**config.mk**
```make
export PLATFORM = ihp-sg13g2
export DESIGN_NAME = uart_baud_div
export DESIGN_NICKNAME = d
export VERILOG_FILES = /design/src/rtl/uart_baud_div.sv
export SDC_FILE = /design/constraint.sdc
export NUM_CORES = 1
export LEC_CHECK = 0
export BUFFER_PORTS_ARGS = -buffer_cell sg13g2_buf_2
export CAP_MARGIN = 20
export CORE_MARGIN = 20
export CORE_UTILIZATION = 45
export DETAILED_ROUTE_END_ITERATION = 8
export HOLD_SLACK_MARGIN = 0.15
export PLACE_DENSITY = 0.67
export SYNTH_ARGS = -nofsm -noshare
export SYNTH_HDL_FRONTEND = slang
export SYNTH_SLANG_ARGS = --single-unit
```
**constraint.sdc**
```tcl
create_clock -name clk -period 1.8 [get_ports clk]
set_input_delay 0.36 -clock clk [delete_from_list [all_inputs] [get_ports clk]]
set_output_delay 0.36 -clock clk [all_outputs]
set_load 0.005 [all_outputs]
```
**src/rtl/uart_baud_div.sv**
```systemverilog
// Baud-rate tick generator: integer(+fraction) clock divider producing oversampling ticks,
// bit ticks and sub-bit phase. Define UART_BAUD_FRAC_EN to include the fractional accumulator.
module uart_baud_div #(
  parameter int DIV_W      = 16,
  parameter int FRAC_W     = 4,
  parameter int OVS        = 16,
  parameter int RESET_DIV  = 325,
  parameter int RESET_FRAC = 8
) (
  input  logic                   clk,
  input  logic                   reset_n,
  input  logic                   en,
  input  logic                   load,
  input  logic [DIV_W-1:0]       div_int,
  input  logic [FRAC_W-1:0]      div_frac,
  input  logic                   sync,
  output logic                   tick_ovs,
  output logic                   tick_baud,
  output logic [$clog2(OVS)-1:0] phase
);
  localparam int PH_W = $clog2(OVS);

  logic [DIV_W-1:0] cnt_reg, cnt_next;
  logic [PH_W-1:0]  phase_reg, phase_next;
  logic             tick_ovs_reg, tick_ovs_next;
  logic             tick_baud_reg, tick_baud_next;
  logic [DIV_W-1:0] act_int_reg, act_int_next;
  logic [DIV_W-1:0] pend_int_reg, pend_int_next;
  logic             pend_reg, pend_next;
  logic             run_reg;
  logic             carry;
  logic [DIV_W:0]   period;
  logic             terminal;
  logic             apply;

`ifdef UART_BAUD_FRAC_EN
  logic [FRAC_W-1:0] acc_reg, acc_next;
  logic [FRAC_W-1:0] act_frac_reg, act_frac_next;
  logic [FRAC_W-1:0] pend_frac_reg, pend_frac_next;
  logic              carry_reg, carry_next;

  assign carry = carry_reg;
`else
  logic frac_unused;

  assign carry       = 1'b0;
  assign frac_unused = ^{div_frac, RESET_FRAC[0]};
`endif

  assign period   = {1'b0, act_int_reg} + {{DIV_W{1'b0}}, carry};
  assign terminal = (({1'b0, cnt_reg} + (DIV_W+1)'(1)) == period);

  always_comb begin
    cnt_next       = cnt_reg;
    phase_next     = phase_reg;
    tick_ovs_next  = 1'b0;
    tick_baud_next = 1'b0;
    act_int_next   = act_int_reg;
    pend_int_next  = pend_int_reg;
    pend_next      = pend_reg;
    apply          = 1'b0;
`ifdef UART_BAUD_FRAC_EN
    acc_next       = acc_reg;
    carry_next     = carry_reg;
    act_frac_next  = act_frac_reg;
    pend_frac_next = pend_frac_reg;
`endif

    if (load) begin
      pend_int_next = div_int;
      pend_next     = 1'b1;
`ifdef UART_BAUD_FRAC_EN
      pend_frac_next = div_frac;
`endif
    end

    if (!en) begin
      cnt_next   = '0;
      phase_next = '0;
      apply      = pend_next;
`ifdef UART_BAUD_FRAC_EN
      acc_next   = '0;
      carry_next = 1'b0;
`endif
    end else if (sync || !run_reg) begin
      // The first enabled edge restarts like sync, so the first tick lands P edges later.
      cnt_next   = '0;
      phase_next = '0;
`ifdef UART_BAUD_FRAC_EN
      acc_next   = '0;
      carry_next = 1'b0;
`endif
    end else if (act_int_reg == '0) begin
      // Halted: no period is in progress, so a pending divisor takes effect at once.
      cnt_next = '0;
      apply    = pend_next;
    end else if (terminal) begin
      cnt_next       = '0;
      tick_ovs_next  = 1'b1;
      tick_baud_next = (phase_reg == PH_W'(OVS - 1));
      phase_next     = phase_reg + PH_W'(1);
      apply          = pend_next;
`ifdef UART_BAUD_FRAC_EN
      {carry_next, acc_next} = {1'b0, acc_reg} + {1'b0, act_frac_reg};
`endif
    end else begin
      cnt_next = cnt_reg + DIV_W'(1);
    end

    if (apply) begin
      act_int_next = pend_int_next;
      pend_next    = 1'b0;
`ifdef UART_BAUD_FRAC_EN
      act_frac_next = pend_frac_next;
`endif
    end
  end

  always_ff @(posedge clk or negedge reset_n) begin
    if (!reset_n) begin
      cnt_reg       <= '0;
      phase_reg     <= '0;
      tick_ovs_reg  <= 1'b0;
      tick_baud_reg <= 1'b0;
      act_int_reg   <= DIV_W'(RESET_DIV);
      pend_int_reg  <= '0;
      pend_reg      <= 1'b0;
      run_reg       <= 1'b0;
    end else begin
      cnt_reg       <= cnt_next;
      phase_reg     <= phase_next;
      tick_ovs_reg  <= tick_ovs_next;
      tick_baud_reg <= tick_baud_next;
      act_int_reg   <= act_int_next;
      pend_int_reg  <= pend_int_next;
      pend_reg      <= pend_next;
      run_reg       <= en;
    end
  end

`ifdef UART_BAUD_FRAC_EN
  always_ff @(posedge clk or negedge reset_n) begin
    if (!reset_n) begin
      acc_reg       <= '0;
      carry_reg     <= 1'b0;
      act_frac_reg  <= FRAC_W'(RESET_FRAC);
      pend_frac_reg <= '0;
    end else begin
      acc_reg       <= acc_next;
      carry_reg     <= carry_next;
      act_frac_reg  <= act_frac_next;
      pend_frac_reg <= pend_frac_next;
    end
  end
`endif

  assign tick_ovs  = tick_ovs_reg;
  assign tick_baud = tick_baud_reg;
  assign phase     = phase_reg;

endmodule

```
==> out/qor.csv, run 1 <==
stage,metric,value,unit
run_status,status,finished with violations,
run_status,failed_checks,setup timing,
cells_and_area,final_design_area_no_fill,6330,sq um
worst_setup_path,path_cells,nand4_1 -> or2_1 -> or4_1 -> a221oi_1 -> nand4_1 -> o21ai_1 -> buf_4 -> buf_8 -> mux2_2,
drt,ant_nets,0,
global_routing,gr-total-overflow,0,
floorplan,die_y,152,microns
timing,setup_slack,-0.0145,ns
cells_and_area,filler_cell_count,667,
worst_setup_path,cpMostUsedCell,nand4_1,
worst_setup_path,worstPathArrival,1.93,ns
floorplan,die_w,152,microns
worst_setup_path,r2r_cells,9,
logic_synthesis,synth_cell_type_count,32,
timing,drv_fanout,0,
clock_tree,clk_root_buffer_cell,buf_4,
logic_synthesis,synth_seq_cells,56,
power_and_ir_drop,irDropWorstVdd,7.16,mV
cells_and_area,stdcell_count,391,
logic_synthesis,synth-compound-area-share,0.0659,
hold_path,min-delay-start,en,
floorplan,die_area,23200,sq um
cells_and_area,syn_to_final_growth,11.6,%
timing,slew_headroom,0.911,
timing,hold_violations,0,
worst_setup_path,required,1.92,ns
placed_design,io_buffers,26,
clock_tree,path_clk_slew,0.05,ns
timing,period_needed,1.81,ns
worst_setup_path,worstReg2RegEnd,act_int_reg[0],
cells_and_area,fin_util,0.534,
timing,whs,0.248,ns
timing,max_freq,0.551,GHz
worst_setup_path,worst_setup_path_end_kind,flip-flop,
drt,wire_per_inst,24.2,microns
logic_synthesis,synth.area.mux_share,0.108,
floorplan,core,11800,sq um
drt,vias,2384,
global_routing,grt_pass1_wl,15300,microns
hold_path,whs_path_depth,1,
worst_setup_path,crit_fanout,8,
placed_design,dp.cells,372,
worst_setup_path,path_buf_inv,2,
logic_synthesis,synth-seq-area-share,0.484,
logic_synthesis,synth.avg_cell_area,18.2,sq um
logic_synthesis,syn-num-nets,336,
placed_design,dpl_cell_area,6070,sq um
worst_setup_path,max_stage_delay,0.21,ns
hold_path,hold_class,input pin to flip-flop,
timing,min_period_over_period,1.01,
logic_synthesis,synth_cells,311,
logic_synthesis,ys_top_cells_by_count,"dfrbpq_1 (56), mux2_1 (27), and2_1 (21), nand2_1 (19), xnor2_1 (17)",
cells_and_area,regArea,2750,sq um
global_routing,grt_max_degree,9,
logic_synthesis,synth_area_leaders,"dfrbpq_1 (48%), mux2_1 (8.6%), xnor2_1 (4.4%), and2_1 (3.4%), xor2_1 (2.6%)",
clock_tree,clockBufferDepth,2,
global_routing,grt_use_total,0.0567,
logic_synthesis,yosysWarnings,1,
logic_synthesis,synthFlopType,dfrbpq_1,
timing,worstMarginPinSlew,0.224,ns
global_routing,antenna_found_initial,0,
worst_setup_path,path_class,flip-flop to flip-flop,
drt,drc_errors,0,
power_and_ir_drop,power_density,421,nW/um^2
logic_synthesis,synth_top_area_frac,0.484,
global_routing,grt_pass1_vias,2583,
floorplan,initial_core_util,0.479,
power_and_ir_drop,p_leak,0.375,uW
placed_design,dpl.hpwl,7220,microns
drt,drt_iter0_drc,91,
hold_path,min_to,run_reg,
timing,skew,0.00505,ns
logic_synthesis,synth.most_common_cell,dfrbpq_1,
worst_setup_path,cp_top_family,simple AND/OR/NAND/NOR gates,
logic_synthesis,synth_xor_area_frac,0.0691,
timing,fin_setup_tns,-0.0820,ns
drt,viasPerCell,6.10,
drt,drt-pass1-iter-count,4,
placed_design,gp_congestion,0.489,
run,cap_violations,0,
clock_tree,worstSkewPairLatency,0.23,ns
floorplan,taps,0,
worst_setup_path,rrSetupSlack,-0.01,ns
cells_and_area,finalNetCount,418,
cells_and_area,multiInputGateArea,2630,sq um
clock_tree,cts_tree,built,
logic_synthesis,synth-simple-area-share,0.216,
timing,setup-violations-final,9,
floorplan,ios,31,
logic_synthesis,synth_comb_area_leader,simple AND/OR/NAND/NOR gates,
cells_and_area,drive_above_1_share,0.166,
worst_setup_path,start_kind,flip-flop,
clock_tree,cts.sinks,56,
clock_tree,cts_buffers,9,
timing,rsz0062_at_grt,yes,
logic_synthesis,yosysTopAreaCell,dfrbpq_1,
drt,wirelength,9460,microns
worst_setup_path,reg2reg_from,cnt_reg[1],
cells_and_area,num_antenna_cells,0,
floorplan,num_rows,28,
logic_synthesis,syn-cell-area,5670,sq um
clock_tree,htree_levels,3,
worst_setup_path,crit_path_top_delay_cell,dfrbpq_2,
timing,slew_viol_final,0,
-- routing by layer --
layer | vias up | GRT usage | wire, microns
Metal1 | 1285 | - | -
Metal2 | 1048 | 0.137 | 4840
Metal3 | 48 | 0.0939 | 4320
Metal4 | 3 | 0.000393 | 267
Metal5 | - | 0 | 28
-- cell usage in the layout (no fill, tap or decap), types with 7 or more instances in the layout --
cell type	count
a21oi_1	13
nand4_1	7
and3_1	7
buf_1	45
buf_2	39
nor3_1	8
o21ai_1	12
nor2_1	14
xnor2_1	17
and2_1	21
nand2_1	19
xor2_1	10
dfrbpq_1	52
nor4_1	8
buf_4	10
nor2b_1	10
mux2_1	27
nand2b_1	8
inv_1	14
-- power breakdown --
group | switching, uW | total, uW | internal (uW)
Sequential | 75.9 | 1890 | 1810
Combinational | 155 | 339 | 184
Clock | 249 | 433 | 185
-- repair_timing --
action                     in CTS  in global routing
hold buffers                    0                  0
gates cloned                    0                  0
gates resized for setup         5                  8
setup buffers                   6                  4
setup endpoints to repair       5                 37
pin swaps                       5                 12
-- per-stage QoR --
step           setup WS (ns)  total power [uW]
3_5_place_dp         -0.0133              2240
4_1_cts              0.00104              2670
3_3_place_gp          0.0186              2230
5_1_grt               -0.109              2760
2_1_floorplan         0.0208              2130
6_report             -0.0145              2660
-- worst max-delay path by stage --
stage | from | end | cells past startpoint
floorplan | cnt_reg[5] | cnt_reg[12] | 11
global placement | cnt_reg[0] | phase[3] | 8
detailed placement | cnt_reg[0] | phase[3] | 8
CTS | cnt_reg[6] | act_int_reg[0] | 10
global route | cnt_reg[1] | act_int_reg[4] | 10
finish | cnt_reg[1] | act_int_reg[0] | 9
-- cells by family (layout without fill, tap and decap cells) --
family,after synthesis,after routing
XOR/XNOR,27,27
AND/OR/NAND/NOR,129,129
flip-flops,56,56
multiplexers,33,33
AO/OA/AOI/OAI,36,36
buffers and inverters,30,110
-- cell type report --
type                       instances  share of cell area
timing repair buffer              87               0.117
clock buffer                       9              0.0206
inverter                          14              0.0120
multi-input combinational        225               0.415
sequential                        56               0.435
Note: power is estimated with default switching activity, not from simulation.
==> run 2, diff against run 1 <==
- CTS_CLUSTER_SIZE: not set -> 6
- PLACE_DENSITY: 0.67 -> 0.71
==> out/qor.csv, run 2 (same netlist as run 1, synthesis figures left out) <==
stage,metric,value,unit
placed_design,dpl_cell_area,6110,sq um
cells_and_area,fin_util,0.554,
hold_path,min-delay-start,en,
clock_tree,path_clk_slew,0.05,ns
clock_tree,worstSkewPairLatency,0.23,ns
worst_setup_path,max_stage_delay,0.21,ns
worst_setup_path,start_kind,flip-flop,
hold_path,min_to,run_reg,
floorplan,ios,31,
worst_setup_path,worstPathArrival,1.91,ns
worst_setup_path,cp_top_family,simple AND/OR/NAND/NOR gates,
clock_tree,clockBufferDepth,2,
worst_setup_path,reg2reg_from,cnt_reg[5],
drt,drc_errors,0,
clock_tree,cts_buffers,9,
worst_setup_path,worstReg2RegEnd,act_int_reg[2],
timing,slew_viol_final,0,
floorplan,num_rows,28,
timing,min_period_over_period,0.998,
global_routing,grt_pass1_wl,15300,microns
placed_design,dpl.hpwl,7520,microns
worst_setup_path,cp.depth,10,
worst_setup_path,cpMostUsedCell,nand4_1,
power_and_ir_drop,power_density,407,nW/um^2
cells_and_area,filler_cell_count,634,
drt,wire_per_inst,24.7,microns
clock_tree,clk_root_buffer_cell,buf_4,
drt,wirelength,9890,microns
power_and_ir_drop,p_leak,0.371,uW
drt,viasPerCell,6.28,
worst_setup_path,path_class,flip-flop to flip-flop,
drt,drt-pass1-iter-count,4,
timing,worstMarginPinSlew,0.243,ns
run_status,status,finished clean,
cells_and_area,layout_commonest_cell,dfrbpq_1,
floorplan,initial_core_util,0.479,
floorplan,die_w,152,microns
timing,drv_fanout,0,
cells_and_area,mostFrequentLayoutCells,"dfrbpq_1 (51), buf_1 (50), buf_2 (36)",
worst_setup_path,path_buf_inv,3,
worst_setup_path,rrSetupSlack,0.004,ns
worst_setup_path,worst_setup_path_end_kind,flip-flop,
global_routing,gr-total-overflow,0,
global_routing,antenna_found_initial,0,
hold_path,whs_path_depth,1,
clock_tree,cts_tree,built,
drt,ant_nets,0,
worst_setup_path,required,1.91,ns
worst_setup_path,crit_path_top_delay_cell,dfrbpq_1,
power_and_ir_drop,irDropWorstVdd,3.90,mV
timing,rsz0062_at_grt,yes,
placed_design,io_buffers,26,
worst_setup_path,r2r_cells,10,
clock_tree,htree_levels,3,
timing,fin_setup_tns,0,ns
floorplan,taps,0,
cells_and_area,num_antenna_cells,0,
hold_path,hold_class,input pin to flip-flop,
placed_design,gp_congestion,0.501,
global_routing,grt_use_total,0.0572,
clock_tree,cts.sinks,56,
timing,slew_headroom,0.903,
timing,max_freq,0.557,GHz
global_routing,grt_pass1_vias,2450,
global_routing,grt_max_degree,9,
placed_design,dp.cells,372,
cells_and_area,syn_to_final_growth,15.7,%
drt,vias,2519,
timing,period_needed,1.80,ns
cells_and_area,final_design_area_no_fill,6560,sq um
timing,hold_violations,0,
run,cap_violations,0,
clock_tree,hold_buffers,0,
timing,setup-violations-final,0,
drt,drt_iter0_drc,135,
worst_setup_path,crit_fanout,8,
floorplan,core,11800,sq um
cells_and_area,drive_above_1_share,0.195,
floorplan,die_area,23200,sq um
timing,skew,0.00816,ns
cells_and_area,finalNetCount,428,
cells_and_area,stdcell_count,401,
floorplan,die_y,152,microns
worst_setup_path,path_cells,nand4_1 -> buf_2 -> or2_1 -> or4_1 -> a221oi_1 -> nand4_1 -> o21ai_1 -> buf_8 -> buf_16 -> mux2_2,
[run 2: cell count changes in the layout (fill, tap and decap cells not counted), moves of 3 or more]
cell   delta
buf_8     +4
buf_4     +3
buf_2     -3
buf_1     +5
[run 2: worst max path at each step]
stage	start	endpoint	slack, ns
2_1_floorplan	cnt_reg[5]	cnt_reg[12]	0.02
3_3_place_gp	cnt_reg[2]	act_int_reg[1]	-0.02
3_5_place_dp	cnt_reg[2]	act_int_reg[3]	-0.03
4_1_cts	cnt_reg[5]	phase[3]	0.0004
5_1_grt	cnt_reg[5]	act_int_reg[2]	-0.10
6_report	cnt_reg[5]	act_int_reg[2]	0.004
[run 2: worst reg2reg max path, delay by kind of cell, from the launching register on]
| family | cells | stage delay [ns] |
|---|---|---|
| buffers and inverters | 3 | 0.35 |
| AND/OR/NAND/NOR | 4 | 0.64 |
| flip-flops | 1 | 0.21 |
| multiplexers | 1 | 0.17 |
| AO/OA/AOI/OAI | 2 | 0.33 |
[run 2: timing repair]
action                                  4_1_cts  5_1_grt
pin swaps                                     4       12
gates resized for setup                       1       28
endpoints found under the setup margin       15       37
setup buffers                                 3       17
cloned                                        0        0
[run 2: area by class of cell]
cell class                 instances  area (sq um)  share of cell area
sequential                        56          2750               0.420
multi-input combinational        225          2670               0.407
timing repair buffer              97           934               0.142
clock buffer                       9           131              0.0199
inverter                          14          76.2              0.0116
[run 2: per-layer routing]
metal	part of all wire	up-vias	track usage	routed length, microns
Metal1	-	1311	-	-
Metal2	0.54	1135	0.151	5370
Metal3	0.41	70	0.0857	4050
Metal4	0.046	3	0	454
Metal5	0.00071	-	0	7
[run 2: metrics by stage]
step | setup WS, ns | power (uW) | hold slack, ns
after global placement | -0.0243 | 2230 | 0.290
after CTS | 0.000416 | 2670 | 0.229
after global routing | -0.101 | 2770 | 0.219
final | 0.00352 | 2670 | 0.243
after floorplan | 0.0208 | 2130 | 0.279
after detailed placement | -0.0316 | 2250 | 0.313
[run 2: report_power, final]
group,switching [uW],total (uW),internal (uW)
clock network,242,427,184
logic,153,344,191
registers,81.5,1900,1820
total,477,2670,2190
